This design was run with a modified .lib file in place of the original IHP SG13G2 PDK's. Gate delays, capacitances and power were changed (see the excerpt below), so these are not the results of the original IHP SG13G2. The PDK's .lef, .gds and wire RC files are unchanged.

## src/rtl/step_pulse_generator.sv

```systemverilog
// Step/direction pulse generator for a stepper motor driver, with trapezoidal
// acceleration ramp and an Avalon-MM register interface.
// Ports:
//   csi_MCLK_clk, rsi_MRST_reset  - clock, async active-high reset
//   avs_ctrl_*                    - Avalon-MM slave, 8 word registers, read latency 1
//   step_out                      - step pulse, high for PULSE_WIDTH clocks per step
//   dir_out                       - direction, latched at move start
//   busy                          - move in progress
//   irq                           - level interrupt, done & irq_en
module step_pulse_generator #(
  parameter int unsigned PULSE_WIDTH = 4
) (
  input  logic        csi_MCLK_clk,
  input  logic        rsi_MRST_reset,
  input  logic [2:0]  avs_ctrl_address,
  input  logic        avs_ctrl_write,
  input  logic [31:0] avs_ctrl_writedata,
  input  logic [3:0]  avs_ctrl_byteenable,
  input  logic        avs_ctrl_read,
  output logic [31:0] avs_ctrl_readdata,
  output logic        avs_ctrl_waitrequest,
  output logic        step_out,
  output logic        dir_out,
  output logic        busy,
  output logic        irq
);

  localparam int unsigned DW = 32;
  localparam logic [DW-1:0] PW      = DW'(PULSE_WIDTH);
  localparam logic [DW-1:0] EFF_MIN = DW'(2 * PULSE_WIDTH);

  localparam logic [2:0] A_CTRL   = 3'd0;
  localparam logic [2:0] A_STEPS  = 3'd1;
  localparam logic [2:0] A_START  = 3'd2;
  localparam logic [2:0] A_MIN    = 3'd3;
  localparam logic [2:0] A_ACCEL  = 3'd4;
  localparam logic [2:0] A_STATUS = 3'd5;
  localparam logic [2:0] A_POS    = 3'd6;
  localparam logic [2:0] A_REM    = 3'd7;

  typedef enum logic [1:0] {IDLE = 2'd0, HIGH = 2'd1, LOW = 2'd2} state_t;

  state_t state, state_d;

  logic [DW-1:0] steps, start_period, min_period, accel;
  logic [DW-1:0] position, remaining, cur_period, start_snap, ramp;
  logic [DW-1:0] cnt, cnt_d, low_len;
  logic          dir_reg, irq_en, done, aborted, start_req, stop_req;
  logic          take_start, issue, finish, abort;
  logic          done_n, aborted_n, irq_en_n;
  logic [DW-1:0] rem_dec, inc, dec, cur_n, ramp_n, eff, low_len_n;
  logic [DW:0]   sum;
  logic [DW-1:0] rd_mux;
  logic          wr_ctrl, wr_status;

  assign avs_ctrl_waitrequest = 1'b0;
  assign wr_ctrl   = avs_ctrl_write && (avs_ctrl_address == A_CTRL);
  assign wr_status = avs_ctrl_write && (avs_ctrl_address == A_STATUS);

  // Byte-lane merge of write data into an existing register value.
  function automatic logic [DW-1:0] merge_be(input logic [DW-1:0] cur,
                                             input logic [DW-1:0] wd,
                                             input logic [3:0]    be);
    logic [DW-1:0] r;
    r = cur;
    for (int i = 0; i < 4; i++) begin
      if (be[i]) r[8*i +: 8] = wd[8*i +: 8];
    end
    return r;
  endfunction

  // State register.
  always_ff @(posedge csi_MCLK_clk or posedge rsi_MRST_reset) begin
    if (rsi_MRST_reset) state <= IDLE;
    else                state <= state_d;
  end

  // Next state. A start parks in LOW with cnt=0 so the first rising edge
  // follows one cycle later, giving dir_out a cycle of setup.
  always_comb begin
    state_d    = state;
    cnt_d      = cnt;
    take_start = 1'b0;
    issue      = 1'b0;
    finish     = 1'b0;
    abort      = 1'b0;
    case (state)
      IDLE: begin
        if (start_req) begin
          state_d    = LOW;
          cnt_d      = '0;
          take_start = 1'b1;
        end
      end
      HIGH: begin
        if (cnt == '0) begin
          if (stop_req) begin
            state_d = IDLE;
            finish  = 1'b1;
            abort   = 1'b1;
          end else begin
            state_d = LOW;
            cnt_d   = low_len - DW'(1);
          end
        end else begin
          cnt_d = cnt - DW'(1);
        end
      end
      LOW: begin
        if (stop_req) begin
          state_d = IDLE;
          finish  = 1'b1;
          abort   = 1'b1;
        end else if (cnt == '0) begin
          if (remaining == '0) begin
            state_d = IDLE;
            finish  = 1'b1;
          end else begin
            state_d = HIGH;
            issue   = 1'b1;
            cnt_d   = PW - DW'(1);
          end
        end else begin
          cnt_d = cnt - DW'(1);
        end
      end
      default: state_d = IDLE;
    endcase
  end

  // Ramp step applied at each rising edge; both directions saturate.
  always_comb begin
    rem_dec = remaining - DW'(1);
    sum     = {1'b0, cur_period} + {1'b0, accel};
    inc     = (sum > {1'b0, start_snap}) ? start_snap : sum[DW-1:0];
    if ((accel > cur_period) || ((cur_period - accel) < min_period)) dec = min_period;
    else                                                             dec = cur_period - accel;
    cur_n  = cur_period;
    ramp_n = ramp;
    if (rem_dec <= ramp) begin
      cur_n  = inc;
      ramp_n = (ramp == '0) ? '0 : ramp - DW'(1);
    end else if (cur_period > min_period) begin
      cur_n  = dec;
      ramp_n = ramp + DW'(1);
    end
    eff       = (cur_n > EFF_MIN) ? cur_n : EFF_MIN;
    low_len_n = eff - PW;
  end

  // Status flag updates; completion wins over a same-cycle clear.
  always_comb begin
    done_n    = done;
    aborted_n = aborted;
    irq_en_n  = irq_en;
    if (wr_ctrl) irq_en_n = avs_ctrl_writedata[3];
    if (wr_status && avs_ctrl_writedata[1]) begin
      done_n    = 1'b0;
      aborted_n = 1'b0;
    end
    if (take_start) done_n    = 1'b0;
    if (finish)     done_n    = 1'b1;
    if (abort)      aborted_n = 1'b1;
  end

  // Read data mux.
  always_comb begin
    rd_mux = '0;
    case (avs_ctrl_address)
      A_CTRL:   rd_mux = {28'b0, irq_en, dir_reg, 2'b0};
      A_STEPS:  rd_mux = steps;
      A_START:  rd_mux = start_period;
      A_MIN:    rd_mux = min_period;
      A_ACCEL:  rd_mux = accel;
      A_STATUS: rd_mux = {29'b0, aborted, done, busy};
      A_POS:    rd_mux = position;
      A_REM:    rd_mux = remaining;
      default:  rd_mux = '0;
    endcase
  end

  // Registers, datapath and registered outputs.
  always_ff @(posedge csi_MCLK_clk or posedge rsi_MRST_reset) begin
    if (rsi_MRST_reset) begin
      step_out          <= 1'b0;
      busy              <= 1'b0;
      irq               <= 1'b0;
      dir_out           <= 1'b0;
      done              <= 1'b0;
      aborted           <= 1'b0;
      dir_reg           <= 1'b0;
      irq_en            <= 1'b0;
      start_req         <= 1'b0;
      stop_req          <= 1'b0;
      steps             <= '0;
      start_period      <= '0;
      min_period        <= '0;
      accel             <= '0;
      position          <= '0;
      remaining         <= '0;
      cur_period        <= '0;
      start_snap        <= '0;
      ramp              <= '0;
      cnt               <= '0;
      low_len           <= '0;
      avs_ctrl_readdata <= '0;
    end else begin
      step_out  <= (state_d == HIGH);
      busy      <= (state_d != IDLE);
      cnt       <= cnt_d;
      done      <= done_n;
      aborted   <= aborted_n;
      irq_en    <= irq_en_n;
      irq       <= done_n & irq_en_n;
      // Start together with stop is treated as stop only.
      start_req <= wr_ctrl & avs_ctrl_writedata[0] & ~avs_ctrl_writedata[1];
      // Stop is held until the FSM acts on it; in IDLE it is simply dropped.
      stop_req  <= (wr_ctrl & avs_ctrl_writedata[1]) | (stop_req & (state != IDLE) & ~abort);

      if (wr_ctrl) dir_reg <= avs_ctrl_writedata[2];
      if (avs_ctrl_write) begin
        case (avs_ctrl_address)
          A_STEPS: steps        <= merge_be(steps, avs_ctrl_writedata, avs_ctrl_byteenable);
          A_START: start_period <= merge_be(start_period, avs_ctrl_writedata, avs_ctrl_byteenable);
          A_MIN:   min_period   <= merge_be(min_period, avs_ctrl_writedata, avs_ctrl_byteenable);
          A_ACCEL: accel        <= merge_be(accel, avs_ctrl_writedata, avs_ctrl_byteenable);
          default: ;
        endcase
      end

      if (take_start) begin
        remaining  <= steps;
        cur_period <= start_period;
        start_snap <= start_period;
        dir_out    <= dir_reg;
        ramp       <= '0;
      end else if (issue) begin
        remaining  <= rem_dec;
        cur_period <= cur_n;
        ramp       <= ramp_n;
        low_len    <= low_len_n;
      end

      if (issue) begin
        position <= dir_out ? position + DW'(1) : position - DW'(1);
      end else if (avs_ctrl_write && (avs_ctrl_address == A_POS) && (state == IDLE)) begin
        position <= merge_be(position, avs_ctrl_writedata, avs_ctrl_byteenable);
      end

      if (avs_ctrl_read) avs_ctrl_readdata <= rd_mux;
    end
  end

endmodule

```

## config.mk

```make
export PLATFORM = ihp-sg13g2
export DESIGN_NAME = step_pulse_generator
export DESIGN_NICKNAME = d
export VERILOG_FILES = /design/src/rtl/step_pulse_generator.sv
export SDC_FILE = /design/constraint.sdc
export NUM_CORES = 2
export LEC_CHECK = 0
export CORE_UTILIZATION = 40
export CTS_CLUSTER_SIZE = 8
export DETAILED_ROUTE_END_ITERATION = 10
export DONT_BUFFER_PORTS = 1
export LIB_FILES = /design/modified/sg13g2_stdcell_typ_1p20V_25C.lib
export PLACE_DENSITY = 0.57
export SLEW_MARGIN = 20
export SYNTH_ARGS = -nofsm -noshare
export SYNTH_HDL_FRONTEND = slang
export SYNTH_SLANG_ARGS = --single-unit
```

## constraint.sdc

```tcl
create_clock -name csi_MCLK_clk -period 16.4 [get_ports csi_MCLK_clk]
set_clock_uncertainty 0.1 [all_clocks]
set_input_delay 2.46 -clock csi_MCLK_clk [delete_from_list [all_inputs] [get_ports csi_MCLK_clk]]
set_output_delay 2.46 -clock csi_MCLK_clk [all_outputs]
set_load 0.01 [all_outputs]
```

## ihp-sg13g2_excerpts/config.mk

```make
# Excerpt of ihp-sg13g2/config.mk
# The design's config.mk overrides what is set with ?=.
export DONT_USE_CELLS += \
sg13g2_lgcp_1 \
sg13g2_sighold \
sg13g2_slgcp_1 \
sg13g2_dfrbp_2
export MIN_ROUTING_LAYER    ?= Metal2
export MAX_ROUTING_LAYER    ?= Metal5
```

## ihp-sg13g2_excerpts/tech.lef

```lef
# Excerpt of ihp-sg13g2/lef/sg13g2_tech.lef
LAYER Metal1
  TYPE ROUTING ;
  DIRECTION HORIZONTAL ;
  PITCH 0.42 ;
  WIDTH 0.16 ;
END Metal1
LAYER Metal2
  TYPE ROUTING ;
  DIRECTION VERTICAL ;
  PITCH 0.48 ;
  WIDTH 0.20 ;
END Metal2
LAYER Metal3
  TYPE ROUTING ;
  DIRECTION HORIZONTAL ;
  PITCH 0.42 ;
  WIDTH 0.20 ;
END Metal3
LAYER Metal4
  TYPE ROUTING ;
  DIRECTION VERTICAL ;
  PITCH 0.48 ;
  WIDTH 0.20 ;
END Metal4
LAYER Metal5
  TYPE ROUTING ;
  DIRECTION HORIZONTAL ;
  PITCH 0.42 ;
  WIDTH 0.20 ;
END Metal5
# Excerpt of ihp-sg13g2/lef/sg13g2_stdcell.lef
SITE CoreSite
  CLASS CORE ;
  SIZE 0.48 BY 3.78 ;
END CoreSite
```

## ihp-sg13g2_excerpts/setRC.tcl

```tcl
# Excerpt of ihp-sg13g2/setRC.tcl
# kohm/um and pF/um, for estimates until the routed wires are extracted.
set_layer_rc -layer Metal2 -resistance 2.53519E-03 -capacitance 1.69121E-04
set_layer_rc -layer Metal3 -resistance 1.54329E-03 -capacitance 1.82832E-04
set_layer_rc -layer Metal4 -resistance 6.31424E-04 -capacitance 1.66454E-04
set_layer_rc -layer Metal5 -resistance 6.84051E-04 -capacitance 8.57431E-05
set_wire_rc -signal -resistance 2.07259E-03 -capacitance 1.73072E-04
set_wire_rc -clock -resistance 2.48603E-03 -capacitance 1.44812E-04
```

## ihp-sg13g2_excerpts/modified/cells.lib

```liberty
/* Modified .lib (not the original IHP SG13G2 values) */
/* Excerpt of the modified library that the flow read. Cells: for some kinds of gate, the type with
   the most total area after synthesis. It also covers part of the worst setup path after layout.
   Delay tables are given for some arcs of that path, cut to the rows and columns near its slews and
   loads. Of an arc's conditions, only those that set its delay on the path are kept. Further tables
   are examples, with their first few index points only. Other cells, attributes and tables are
   omitted. */
/* /design/modified/sg13g2_stdcell_typ_1p20V_25C.lib (modified) */
library (sg13g2_stdcell_typ_1p20V_25C) {
  delay_model : table_lookup;
  capacitive_load_unit (1,pf);
  leakage_power_unit : "1pW";
  time_unit : "1ns";
  voltage_unit : "1V";
  input_threshold_pct_fall : 50;
  input_threshold_pct_rise : 50;
  nom_voltage : 1.2;
  output_threshold_pct_fall : 50;
  output_threshold_pct_rise : 50;
  slew_lower_threshold_pct_fall : 20;
  slew_lower_threshold_pct_rise : 20;
  slew_upper_threshold_pct_fall : 80;
  slew_upper_threshold_pct_rise : 80;
  power_lut_template (POWER_7x7ds1) {
    variable_1 : input_transition_time;
    variable_2 : total_output_net_capacitance;
  }
  lu_table_template (TIMING_DELAY_7x7ds1) {
    variable_1 : input_net_transition;
    variable_2 : total_output_net_capacitance;
  }
  power_lut_template (passive_POWER_7x1ds1) {
    variable_1 : input_transition_time;
  }
  cell (sg13g2_a21oi_1) {
    area : 9.072;
    cell_leakage_power : 136.228;
    pin (Y) {
      direction : "output";
      function : "!((A1*A2)+B1)";
    }
    pin (A1) {
      direction : "input";
      capacitance : 0.00319476;
    }
    pin (A2) {
      direction : "input";
      capacitance : 0.00323246;
    }
    pin (B1) {
      direction : "input";
      capacitance : 0.00305099;
    }
  }
  cell (sg13g2_a221oi_1) {
    area : 14.5152;
    pin (Y) {
      direction : "output";
      function : "!((A1*A2)+(B1*B2)+C1)";
      timing () {
        related_pin : "B1";
        timing_sense : negative_unate;
        timing_type : combinational;
        when : "(A1 * !A2 * B2 * !C1)";
        cell_rise (TIMING_DELAY_7x7ds1) {
          index_1 ("0.6408, 1.263, 2.5074");
          index_2 ("0.0234, 0.039, 0.0648, 0.108");
          values ( \
            "0.479749, 0.63062, 0.863758, 1.24061", \
            "0.606449, 0.785663, 1.04798, 1.44717", \
            "0.785842, 1.0164, 1.33373, 1.79814" \
          );
        }
      }
    }
    pin (A1) {
      direction : "input";
      capacitance : 0.00314454;
    }
    pin (A2) {
      direction : "input";
      capacitance : 0.00318262;
    }
    pin (B1) {
      direction : "input";
      capacitance : 0.0031;
    }
    pin (B2) {
      direction : "input";
      capacitance : 0.00320183;
    }
    pin (C1) {
      direction : "input";
      capacitance : 0.00302725;
    }
  }
  cell (sg13g2_and2_1) {
    area : 9.072;
    cell_leakage_power : 163.756;
    pin (X) {
      direction : "output";
      function : "(A*B)";
      timing () {
        related_pin : "A";
        timing_sense : positive_unate;
        timing_type : combinational;
        cell_rise (TIMING_DELAY_7x7ds1) {
          index_1 ("0.0186, 0.0966, 0.174");
          index_2 ("0.001, 0.0234, 0.039");
          values ( \
            "0.0556899, 0.113469, 0.150179", \
            "0.0827292, 0.141326, 0.177972", \
            "0.100473, 0.159764, 0.1966" \
          );
        }
      }
    }
    pin (A) {
      direction : "input";
      capacitance : 0.00246628;
    }
    pin (B) {
      direction : "input";
      capacitance : 0.00246004;
    }
  }
  cell (sg13g2_buf_1) {
    area : 7.2576;
    cell_leakage_power : 212.912;
    pin (X) {
      direction : "output";
      function : "A";
      timing () {
        related_pin : "A";
        timing_sense : positive_unate;
        timing_type : combinational;
        cell_fall (TIMING_DELAY_7x7ds1) {
          index_1 ("0.174, 0.3294");
          index_2 ("0.039, 0.0648, 0.108");
          values ( \
            "0.196537, 0.253554, 0.348545", \
            "0.227256, 0.284337, 0.37936" \
          );
        }
      }
    }
    pin (A) {
      direction : "input";
      capacitance : 0.00244446;
    }
  }
  cell (sg13g2_dfrbpq_1) {
    area : 48.9888;
    cell_leakage_power : 1240.55;
    pin (Q) {
      direction : "output";
      function : "IQ";
      timing () {
        related_pin : "CLK";
        timing_sense : non_unate;
        timing_type : rising_edge;
        cell_rise (TIMING_DELAY_7x7ds1) {
          index_1 ("0.0186, 0.0966");
          index_2 ("0.0234, 0.039, 0.0648");
          values ( \
            "0.221556, 0.264872, 0.336742", \
            "0.259702, 0.303134, 0.374646" \
          );
        }
      }
    }
    pin (CLK) {
      direction : "input";
      capacitance : 0.00279738;
      internal_power () {
        rise_power (passive_POWER_7x1ds1) {
          index_1 ("0.0186, 0.0966, 0.174");
          values ( \
            "0.00961072, 0.00927463, 0.0092976" \
          );
        }
      }
    }
    pin (D) {
      direction : "input";
      capacitance : 0.00143382;
    }
    pin (RESET_B) {
      direction : "input";
      capacitance : 0.00513753;
    }
    ff (IQ,IQN) {
      clear : "RESET_B'";
      clocked_on : "CLK";
      next_state : "D";
    }
  }
  cell (sg13g2_inv_1) {
    area : 5.4432;
    cell_leakage_power : 86.3144;
    pin (Y) {
      direction : "output";
      function : "!(A)";
      timing () {
        related_pin : "A";
        timing_sense : negative_unate;
        timing_type : combinational;
        cell_rise (TIMING_DELAY_7x7ds1) {
          index_1 ("0.0186, 0.0966, 0.174");
          index_2 ("0.001, 0.0234");
          values ( \
            "0.0310527, 0.128194", \
            "0.0601484, 0.192342", \
            "0.0746835, 0.243155" \
          );
        }
      }
    }
    pin (A) {
      direction : "input";
      capacitance : 0.00226529;
    }
  }
  cell (sg13g2_mux2_1) {
    area : 18.144;
    cell_leakage_power : 386.752;
    pin (X) {
      direction : "output";
      function : "(!S*A0)+(S*A1)";
      timing () {
        related_pin : "A0";
        timing_sense : positive_unate;
        timing_type : combinational;
        cell_rise (TIMING_DELAY_7x7ds1) {
          index_1 ("0.0186, 0.0966");
          index_2 ("0.001, 0.0234");
          values ( \
            "0.0769849, 0.1458", \
            "0.111591, 0.18073" \
          );
        }
      }
      internal_power () {
        related_pin : "S";
        rise_power (POWER_7x7ds1) {
          index_1 ("0.0186, 0.0966, 0.174");
          index_2 ("0.001, 0.0234");
          values ( \
            "0.00853216, 0.00888993", \
            "0.0084463, 0.00878593", \
            "0.00841698, 0.00869005" \
          );
        }
      }
    }
    pin (A0) {
      direction : "input";
      capacitance : 0.00241908;
    }
    pin (A1) {
      direction : "input";
      capacitance : 0.00250961;
    }
    pin (S) {
      direction : "input";
      capacitance : 0.00439377;
    }
  }
  cell (sg13g2_nand2_1) {
    area : 7.2576;
    cell_leakage_power : 203.114;
    pin (Y) {
      direction : "output";
      function : "!(A*B)";
    }
    pin (A) {
      direction : "input";
      capacitance : 0.0034054;
    }
    pin (B) {
      direction : "input";
      capacitance : 0.00351418;
    }
  }
  cell (sg13g2_nand3_1) {
    area : 9.072;
    pin (Y) {
      direction : "output";
      function : "!(A*B*C)";
      timing () {
        related_pin : "B";
        timing_sense : negative_unate;
        timing_type : combinational;
        cell_fall (TIMING_DELAY_7x7ds1) {
          index_1 ("0.0186, 0.0966, 0.174");
          index_2 ("0.001, 0.0234, 0.039, 0.0648, 0.108");
          values ( \
            "0.0741076, 0.262214, 0.391485, 0.605219, 0.962453", \
            "0.110228, 0.31006, 0.439984, 0.653969, 1.01191", \
            "0.134047, 0.353909, 0.486101, 0.700841, 1.05886" \
          );
        }
      }
    }
    pin (A) {
      direction : "input";
      capacitance : 0.00339813;
    }
    pin (B) {
      direction : "input";
      capacitance : 0.0035512;
    }
    pin (C) {
      direction : "input";
      capacitance : 0.00351542;
    }
  }
  cell (sg13g2_nor2_1) {
    area : 7.2576;
    cell_leakage_power : 124.385;
    pin (Y) {
      direction : "output";
      function : "!(A+B)";
    }
    pin (A) {
      direction : "input";
      capacitance : 0.00301027;
    }
    pin (B) {
      direction : "input";
      capacitance : 0.00288987;
    }
  }
  cell (sg13g2_nor3_1) {
    area : 9.072;
    pin (Y) {
      direction : "output";
      function : "!(A+B+C)";
      timing () {
        related_pin : "C";
        timing_sense : negative_unate;
        timing_type : combinational;
        cell_rise (TIMING_DELAY_7x7ds1) {
          index_1 ("0.0966, 0.174");
          index_2 ("0.039, 0.0648");
          values ( \
            "0.498515, 0.765406", \
            "0.533931, 0.801087" \
          );
        }
      }
    }
    pin (A) {
      direction : "input";
      capacitance : 0.00298087;
    }
    pin (B) {
      direction : "input";
      capacitance : 0.00299204;
    }
    pin (C) {
      direction : "input";
      capacitance : 0.00286977;
    }
  }
  cell (sg13g2_o21ai_1) {
    area : 9.072;
    cell_leakage_power : 315.334;
    pin (Y) {
      direction : "output";
      function : "!((A1+A2)*B1)";
      timing () {
        related_pin : "B1";
        timing_sense : negative_unate;
        timing_type : combinational;
        when : "(!A1 * A2)";
        cell_fall (TIMING_DELAY_7x7ds1) {
          index_1 ("0.0966, 0.174, 0.3294");
          index_2 ("0.001, 0.0234, 0.039");
          values ( \
            "0.0841627, 0.270444, 0.377423", \
            "0.102265, 0.325799, 0.440035", \
            "0.125425, 0.411158, 0.544931" \
          );
        }
      }
      internal_power () {
        related_pin : "B1";
        rise_power (POWER_7x7ds1) {
          index_1 ("0.0186, 0.0966");
          index_2 ("0.001, 0.0234");
          values ( \
            "0.00126008, 0.0016422", \
            "0.00114597, 0.00146658" \
          );
        }
      }
    }
    pin (A1) {
      direction : "input";
      capacitance : 0.00374242;
    }
    pin (A2) {
      direction : "input";
      capacitance : 0.00370807;
    }
    pin (B1) {
      direction : "input";
      capacitance : 0.00356269;
    }
  }
  cell (sg13g2_or2_1) {
    area : 9.072;
    cell_leakage_power : 159.704;
    pin (X) {
      direction : "output";
      function : "(A+B)";
    }
    pin (A) {
      direction : "input";
      capacitance : 0.00269094;
    }
    pin (B) {
      direction : "input";
      capacitance : 0.00250386;
    }
  }
  cell (sg13g2_or3_1) {
    area : 12.7008;
    pin (X) {
      direction : "output";
      function : "(A+B+C)";
      timing () {
        related_pin : "B";
        timing_sense : positive_unate;
        timing_type : combinational;
        cell_rise (TIMING_DELAY_7x7ds1) {
          index_1 ("0.3294, 0.6408, 1.263");
          index_2 ("0.001, 0.0234, 0.039");
          values ( \
            "0.267087, 0.382735, 0.454002", \
            "0.350799, 0.479083, 0.549096", \
            "0.460206, 0.612368, 0.685526" \
          );
        }
      }
    }
    pin (A) {
      direction : "input";
      capacitance : 0.00282771;
    }
    pin (B) {
      direction : "input";
      capacitance : 0.00275512;
    }
    pin (C) {
      direction : "input";
      capacitance : 0.00261936;
    }
  }
  cell (sg13g2_tielo) {
    area : 7.2576;
    cell_leakage_power : 99.4986;
    pin (L_LO) {
      direction : "output";
      function : "0";
    }
  }
  cell (sg13g2_xnor2_1) {
    area : 14.5152;
    cell_leakage_power : 284.36;
    pin (Y) {
      direction : "output";
      function : "!(A^B)";
    }
    pin (A) {
      direction : "input";
      capacitance : 0.00567801;
    }
    pin (B) {
      direction : "input";
      capacitance : 0.00513919;
    }
  }
  cell (sg13g2_xor2_1) {
    area : 14.5152;
    pin (X) {
      direction : "output";
      function : "(A^B)";
      timing () {
        related_pin : "A";
        timing_sense : non_unate;
        timing_type : combinational;
        cell_fall (TIMING_DELAY_7x7ds1) {
          index_1 ("0.174, 0.3294, 0.6408");
          index_2 ("0.001, 0.0234");
          values ( \
            "0.0960213, 0.217016", \
            "0.123551, 0.272484", \
            "0.160868, 0.359443" \
          );
        }
      }
    }
    pin (A) {
      direction : "input";
      capacitance : 0.00580272;
    }
    pin (B) {
      direction : "input";
      capacitance : 0.00518697;
    }
  }
}
```

The following results are with the modified .lib, not the original.
Word-level counts from Yosys, hierarchy flattened

Cells that the tools add are included.

Bitwise logic cells: 10
Reduce and logical (&&, ||, !) cells: 45
$mul: 0
Shifts and indexed selects: 0
Add/sub/neg operators: 10
Muxes and demuxes: 55
Div/mod/pow operators: 0
$lt $le $gt $ge: 6
Equal/unequal tests: 14

Operator list:

| cell                  | number |
|---|---|
| $mux 32               | 23 |
| $pmux 32 s8           | 1 |
| $sub 32x1->32 const B | 5 |
| $logic_not 32->1      | 3 |
| $pmux 32 s3           | 1 |
| $add 32x1->32 const B | 2 |
| $gt 32x32->1          | 2 |
| $reduce_and 3->1      | 16 |
| $add 32x32->33        | 1 |
| $gt 33x32->1          | 1 |
| $gt 32x4->1 const B   | 1 |
| $le 32x32->1          | 1 |
| $lt 32x32->1          | 1 |
| $mux 8                | 4 |
| $sub 32x3->32 const B | 1 |
| $sub 32x32->32        | 1 |
| $mux 1                | 18 |
| $reduce_bool 2->1     | 9 |
| $eq 3x3->1 const B    | 4 |
| $reduce_and 2->1      | 6 |
| $mux 2                | 5 |
| $and 1x1->1           | 6 |
| $eq 3x2->1 const B    | 2 |
| $ne 3x3->1 const B    | 2 |
| other kinds (14)      | 24 |

Input port bits: 43
Memories: 0
Latch bits: 0
RAM bits: 0
Memory bits (read-only): 0
Output and inout port bits: 37
Logic and storage cells: 178
Flip-flop bits (word level): 396

Logic depth before layout (Yosys ltp)

Word-level depth: 9
Gate-level depth with buffers: 36
Mapped depth without buffers: 21

Worst setup path before layout

Ideal clock, no wire load.

Kind: register -> register
Start: reg accel[4]
End: reg low_len[7]
Path buffers: 5
Period minus slack after synthesis: 4.964 ns
Path slack: 11.436 ns
Data required time: 16.161 ns
Library setup time: 0.139 ns
Data arrival time: 4.724 ns
Stages on the path, launching flop included: 26
Cell sequence: dfrbpq_1 > buf_8 > xnor2_1 > nor3_1 > a21oi_2 > o21ai_1 > buf_1 > a21oi_1 > o21ai_1 > mux2_1 > nor4_1 > nand4_1 > o21ai_1 > a22oi_1 > or4_1 > buf_4 > nand3_1 > a21oi_2 > or4_1 > or4_1 > buf_4 > or4_1 > buf_2 > o21ai_1 > or3_1 > nand3_1

Word-level cells in the longest chain between the ends: 9
Elaborated cells between the ends (all ways): 13
Those cells by class: 3 x add/sub; 4 x order compare; 5 x mux; 1 x reduce/logical

RTL lines:

| element                | RTL line | source |
|---|---|---|
| start, declared        | 45       | `logic [DW-1:0] steps, start_period, min_period, accel;` |
| start signal, assigned | 226      | `A_ACCEL: accel <= merge_be(accel, avs_ctrl_writedata, avs_ctrl_byteenable);` |
| $sub 32x32->32         | 136, 137 |  |
| $lt 32x32->1           | 136      | `if ((accel > cur_period) \|\| ((cur_period - accel) < min_period)) dec = min_period;` |
| $logic_or 1x1->1       | 136      |  |
| $mux 32                | 136      |  |
| $mux 32                | 143      | `end else if (cur_period > min_period) begin` |
| $mux 32 (*)            | 140      | `if (rem_dec <= ramp) begin` |
| $gt 32x4->1            | 147      | `eff = (cur_n > EFF_MIN) ? cur_n : EFF_MIN;` |
| $mux 32 (*)            | 147      |  |
| $sub 32x3->32 (*)      | 148      | `low_len_n = eff - PW;` |
| end signal, assigned   | 241      | `low_len <= low_len_n;` |
| end, declared          | 47       | `logic [DW-1:0] cnt, cnt_d, low_len;` |

Every way passes the cells marked *; elsewhere a longest branch is shown, timed or not.
A chain may end at the register's enable or synchronous reset.

Worst setup path in the final report

Start: reg accel[0]
End: reg low_len[7]

Same word-level chain as after synthesis.

Use of the excerpt's cells after synthesis

Instances and area:

| cell             | number | area (um^2) |
|---|---|---|
| dfrbpq_1         | 395    | 19,350.6 |
| o21ai_1          | 596    | 5,406.9 |
| mux2_1           | 223    | 4,046.1 |
| buf_1            | 480    | 3,483.6 |
| a21oi_1          | 306    | 2,776.0 |
| nand2_1          | 369    | 2,678.1 |
| nor2_1           | 363    | 2,634.5 |
| xnor2_1          | 145    | 2,104.7 |
| a221oi_1         | 135    | 1,959.6 |
| nand3_1          | 194    | 1,760.0 |
| nor3_1           | 156    | 1,415.2 |
| inv_1            | 205    | 1,115.9 |
| xor2_1           | 58     | 841.9 |
| and2_1           | 80     | 725.8 |
| or2_1            | 62     | 562.5 |
| or3_1            | 28     | 355.6 |
| tielo            | 1      | 7.3 |
| other types (24) | 943    | 11,102.8 |
| total            | 4,739  | 62,326.9 |

Slew, load and delay along the final worst setup path

With extracted wires. A load is pins plus wire; the timer also models wire resistance, so a delay can differ from the table's value at that load.

Kind: register -> register
Clock arrival at the launching flip-flop: 0.3114 ns

Arc by arc:

| cell     | timing arc | transitions  | input wire delay (ns) | slew at the input (ns) | load capacitance (pF) | arc delay (ns) | arrival at the output (ns) |
|---|---|---|---|---|---|---|---|
| dfrbpq_1 | CLK -> Q   | rise -> rise | 0.0000                | 0.0246                 | 0.0338                | 0.2530         | 0.5644 |
| nor2b_1  | B_N -> Y   | rise -> rise | 0.0006                | 0.1427                 | 0.0315                | 0.3496         | 0.9146 |
| a221oi_1 | B2 -> Y    | rise -> fall | 0.0002                | 0.3180                 | 0.0180                | 0.2267         | 1.1415 |
| or2_1    | A -> X     | fall -> fall | 0.0003                | 0.1666                 | 0.0458                | 0.4217         | 1.5634 |
| nand4_1  | B -> Y     | fall -> rise | 0.0017                | 0.2467                 | 0.0110                | 0.1894         | 1.7546 |
| nand3_1  | B -> Y     | rise -> fall | 0.0001                | 0.1450                 | 0.0718                | 0.7390         | 2.4937 |
| a221oi_1 | B1 -> Y    | fall -> rise | 0.0039                | 0.8346                 | 0.0407                | 0.6949         | 3.1925 |
| xor2_1   | A -> X     | rise -> fall | 0.0005                | 0.6039                 | 0.0172                | 0.2958         | 3.4887 |
| o21ai_1  | A2 -> Y    | fall -> rise | 0.0002                | 0.2037                 | 0.0052                | 0.2441         | 3.7330 |
| o21ai_1  | A2 -> Y    | rise -> fall | 0.0000                | 0.1837                 | 0.0092                | 0.1999         | 3.9329 |
| nor3_1   | C -> Y     | fall -> rise | 0.0001                | 0.1413                 | 0.0548                | 0.6816         | 4.6146 |
| nor2_2   | B -> Y     | rise -> fall | 0.0018                | 0.8229                 | 0.0349                | 0.3160         | 4.9323 |
| nor2_1   | B -> Y     | fall -> rise | 0.0004                | 0.2480                 | 0.0145                | 0.2245         | 5.1573 |
| nand2_1  | B -> Y     | rise -> fall | 0.0002                | 0.1996                 | 0.0352                | 0.3572         | 5.5147 |
| buf_1    | A -> X     | fall -> fall | 0.0003                | 0.3048                 | 0.0528                | 0.2514         | 5.7664 |
| a221oi_1 | B2 -> Y    | fall -> rise | 0.0023                | 0.1681                 | 0.0052                | 0.1907         | 5.9595 |
| o21ai_1  | B1 -> Y    | rise -> fall | 0.0000                | 0.1385                 | 0.0380                | 0.4036         | 6.3632 |
| nor4_2   | B -> Y     | fall -> rise | 0.0009                | 0.4466                 | 0.0243                | 0.4027         | 6.7668 |
| nand4_1  | B -> Y     | rise -> fall | 0.0005                | 0.3328                 | 0.0127                | 0.3614         | 7.1287 |
| o21ai_1  | A2 -> Y    | fall -> rise | 0.0001                | 0.3266                 | 0.0257                | 0.6014         | 7.7302 |
| or3_1    | B -> X     | rise -> rise | 0.0007                | 0.5080                 | 0.0041                | 0.3322         | 8.0631 |
| nand3_1  | B -> Y     | rise -> fall | 0.0000                | 0.0696                 | 0.0022                | 0.1086         | 8.1718 |

Data arrival time: 8.1718 ns
Data required time: 16.4668 ns
Path slack: 8.2950 ns

The following results are with the modified .lib, not the original.
==> reports/results.ini <==
[clocking]
cts-root-buf = buf_16
insertion_delay_ns = 0.31
cts_tree = built
hold_buffers = 0
cts.reportedPaths.clkPinSlew_ns = 0.03
post-cts-setup-buffers = 0
htreeDepth = 3
numCtsBuffers = 59
cts.path.max_buffers = 3
cts.sinks = 395
cts_resized = 0

[global_route]
antenna_found_initial = 3
grt_remaining_overflow = 0
grt_pass1_wl_mm = 259
grt_util_all_layers = 0.123
grt_pass1_vias = 32500
grt_max_degree = 66

[timing]
max_slew.worst_pin.slew_ns = 1.66
tns_ns = 0
period_share = 0.494
hold_slack_ns = 0.213
fmax_mhz = 123
rsz0062_at_grt = false
setup_viol = 0
finalMaxSlewViolations = 0
hold_violations = 0
relSlewSlack = 0.338
fin_crit_ns = 8.11
drv_fanout = 0

[yosys]
yosys.cell_types.count = 41
yosys_warnings = 1
yosys.area.top_type_share = 0.310
yosys.area_share.simple = 0.247
synth_fp_nets = 4782
synth_area_per_cell_um2 = 13.2
yosys-top-cells-area = dfrbpq_1 (31%), o21ai_1 (8.7%), mux2_1 (6.5%), buf_1 (5.6%), a21oi_1 (4.5%)
ys_ff_latch = 395
synthCells = 4739
synth_comb_area_leader = simple AND/OR/NAND/NOR gates
synthMuxAreaShare = 0.0680
synth-compound-area-share = 0.210
synth-xor-area-share = 0.0473
syn_area_um2 = 62300
yosysSeqAreaShare = 0.310
yosysTopAreaCell = dfrbpq_1

[setup_path]
critPathKind = reg -> reg
r2r-start = accel[0]$_DFFE_PP0P_
cp_slowest_stage_delay_ns = 0.74
crit_path_start = accel[0]$_DFFE_PP0P_
worstPathRequired_ns = 16.47
crit_path_frequent_cell = o21ai_1
crit_path_cell_trace = nor2b_1 -> a221oi_1 -> or2_1 -> nand4_1 -> nand3_1 -> a221oi_1 -> xor2_1 -> o21ai_1 -> o21ai_1 -> nor3_1 -> nor2_2 -> nor2_1 -> nand2_1 -> buf_1 -> a221oi_1 -> o21ai_1 -> nor4_2 -> nand4_1 -> o21ai_1 -> or3_1 -> nand3_1
startpoint_type = register
cp_slowest_cell = nand3_1
crit_family = simple AND/OR/NAND/NOR gates
end_kind = register
worstPathArrival_ns = 8.17
path_buf_inv = 1
path_max_fanout = 8

[hold_path]
min-delay-start = cnt[25]$_DFFE_PP0P_
min_path_type = reg -> reg

[status]
outcome = finished clean

[routing]
vias = 34200
routed_via_density = 7.62
first_pass_iters = 5
metal3_length_mm = 85.9
ant_nets = 0
drt_wl_total_mm = 180
routed-wl-metal4_mm = 12.5
drc = 0
drt_iter0_drc = 2728
wl_metal2_mm = 80.8
post_drt_wl_per_cell_um = 40.2

[die]
die_h_um = 430
core_um2 = 155000
die_area_um2 = 185000
num_io_pins = 80
num_rows = 104
nWellTaps = 0
fp.dieW_um = 430
start_util = 0.402

[power_and_ir_drop]
clkPwrFrac = 0.149
vdd_drop_max_v = 0.00211
power.share.switching = 0.482
intPower_uw = 2560
switchingPower_uw = 2390
power_uw = 4960
leakage_uw = 10.6
p_seq_frac = 0.349
pwr-share-comb = 0.502
powerDensity_nw_per_um2 = 80.3

[final_layout]
syn_to_final_growth_pct = -0.821
fillers = 9917
drive_above_1_share = 0.0251
fin_nets = 4532
fin_util = 0.399
n_antenna_cell = 0

[placed_design]
port_buffers = 0
gp_congestion = 0.549
hpwl_mm = 146

[flow_run]
cap_violations = 0

layout by cell type (no fill, tap or decap), drive strengths merged:
cell | synthesis | final
xor2 | 58 | 58
and2 | 80 | 80
mux4 | 5 | 5
o21ai | 596 | 596
and4 | 22 | 22
a21o | 70 | 70
tielo | 1 | 1
nor2b | 75 | 75
or3 | 28 | 28
xnor2 | 145 | 145
nor2 | 372 | 372
inv | 208 | 209
nor3 | 163 | 163
or2 | 62 | 62
nand3b | 25 | 25
nand2b | 108 | 108
and3 | 22 | 22
or4 | 26 | 26
a21oi | 313 | 313
nand4 | 77 | 77
nor4 | 98 | 98
nand3 | 194 | 194
mux2 | 223 | 223
dfrbpq | 395 | 395
buf | 683 | 437
a22oi | 179 | 179
a221oi | 135 | 135
nand2 | 376 | 376
final timing paths:
path                                                endpoint  cells after the start  slack [ns]
setup / recovery                      low_len[7]$_DFFE_PP0P_                     21        8.29
hold / removal                           cnt[25]$_DFFE_PP0P_                      2        0.21
setup reg to reg                      low_len[7]$_DFFE_PP0P_                     21        8.29
hold reg to reg                          cnt[25]$_DFFE_PP0P_                      2        0.21
max in group asynchronous  avs_ctrl_readdata[25]$_DFFE_PP0P_                     11       11.30
min in group asynchronous   avs_ctrl_readdata[1]$_DFFE_PP0P_                      1        2.32
routing by layer:
metal | vias to the layer above | global-route usage | share of wire
Metal2 | 16400 | 0.275 | 0.45
Metal1 | 16200 | - | -
Metal4 | 77 | 0.00734 | 0.069
Metal5 | - | 0.00192 | 0.0069
Metal3 | 1513 | 0.214 | 0.48
worst reg2reg max path, stage by stage (launching register included):
cell	delay, ns
dfrbpq_1	0.25
nor2b_1	0.35
a221oi_1	0.23
or2_1	0.42
nand4_1	0.19
nand3_1	0.74
a221oi_1	0.70
xor2_1	0.30
o21ai_1	0.24
o21ai_1	0.20
nor3_1	0.68
nor2_2	0.32
nor2_1	0.22
nand2_1	0.36
buf_1	0.25
a221oi_1	0.19
o21ai_1	0.40
nor4_2	0.40
nand4_1	0.36
o21ai_1	0.60
or3_1	0.33
nand3_1	0.11
per-stage QoR:
| step | instance area [um^2] | cells | worst slack [ns] |
|---|---|---|---|
| after global placement | 58900 | 4428 | 8.98 |
| after detailed placement | 58900 | 4428 | 8.71 |
| after global routing | 61800 | 4494 | 7.84 |
| final | 61800 | 4494 | 8.29 |
| after floorplan | 62300 | 4739 | 3.52 |
| after CTS | 61800 | 4494 | 8.67 |
power groups by stage:
stage	registers, uW	clock network [uW]	logic (uW)
final	1730	741	2490
after global routing	1770	769	2720
after CTS	1730	734	2420
after detailed placement	1740	0	2400
after global placement	1740	0	2390
after floorplan	1580	0	2010
cells in the mapped netlist (all sizes together):
library cell and number:
buf 683, o21ai 596, dfrbpq 395, nand2 376, nor2 372, a21oi 313
mux2 223, inv 208, nand3 194, a22oi 179, nor3 163, xnor2 145
a221oi 135, nand2b 108, nor4 98, and2 80, nand4 77, nor2b 75
a21o 70, or2 62, xor2 58, or3 28, or4 26, nand3b 25
and3 22, and4 22, mux4 5, tielo 1
area by class of cell:
class,count,area (um^2),share of cell area
inverters,208,1140,0.0185
clock inverters,1,18.1,0.000293
multi-input cells,3452,35700,0.577
flip-flops and latches,395,19400,0.313
clock buffers,65,2950,0.0477
tie cells,1,7.26,0.000117
repair buffers,372,2700,0.0437
logic make-up (layout without fill, tap and decap cells):
logic type	Yosys count	count (layout)
other	1	1
and+or+nand+nor	1728	1728
DFF	395	395
buffers and inverters	891	646
xor gates and xnor gates	203	203
AOI/OAI and AO/OA	1293	1293
muxes	228	228
(Power assumes the default switching activity.)
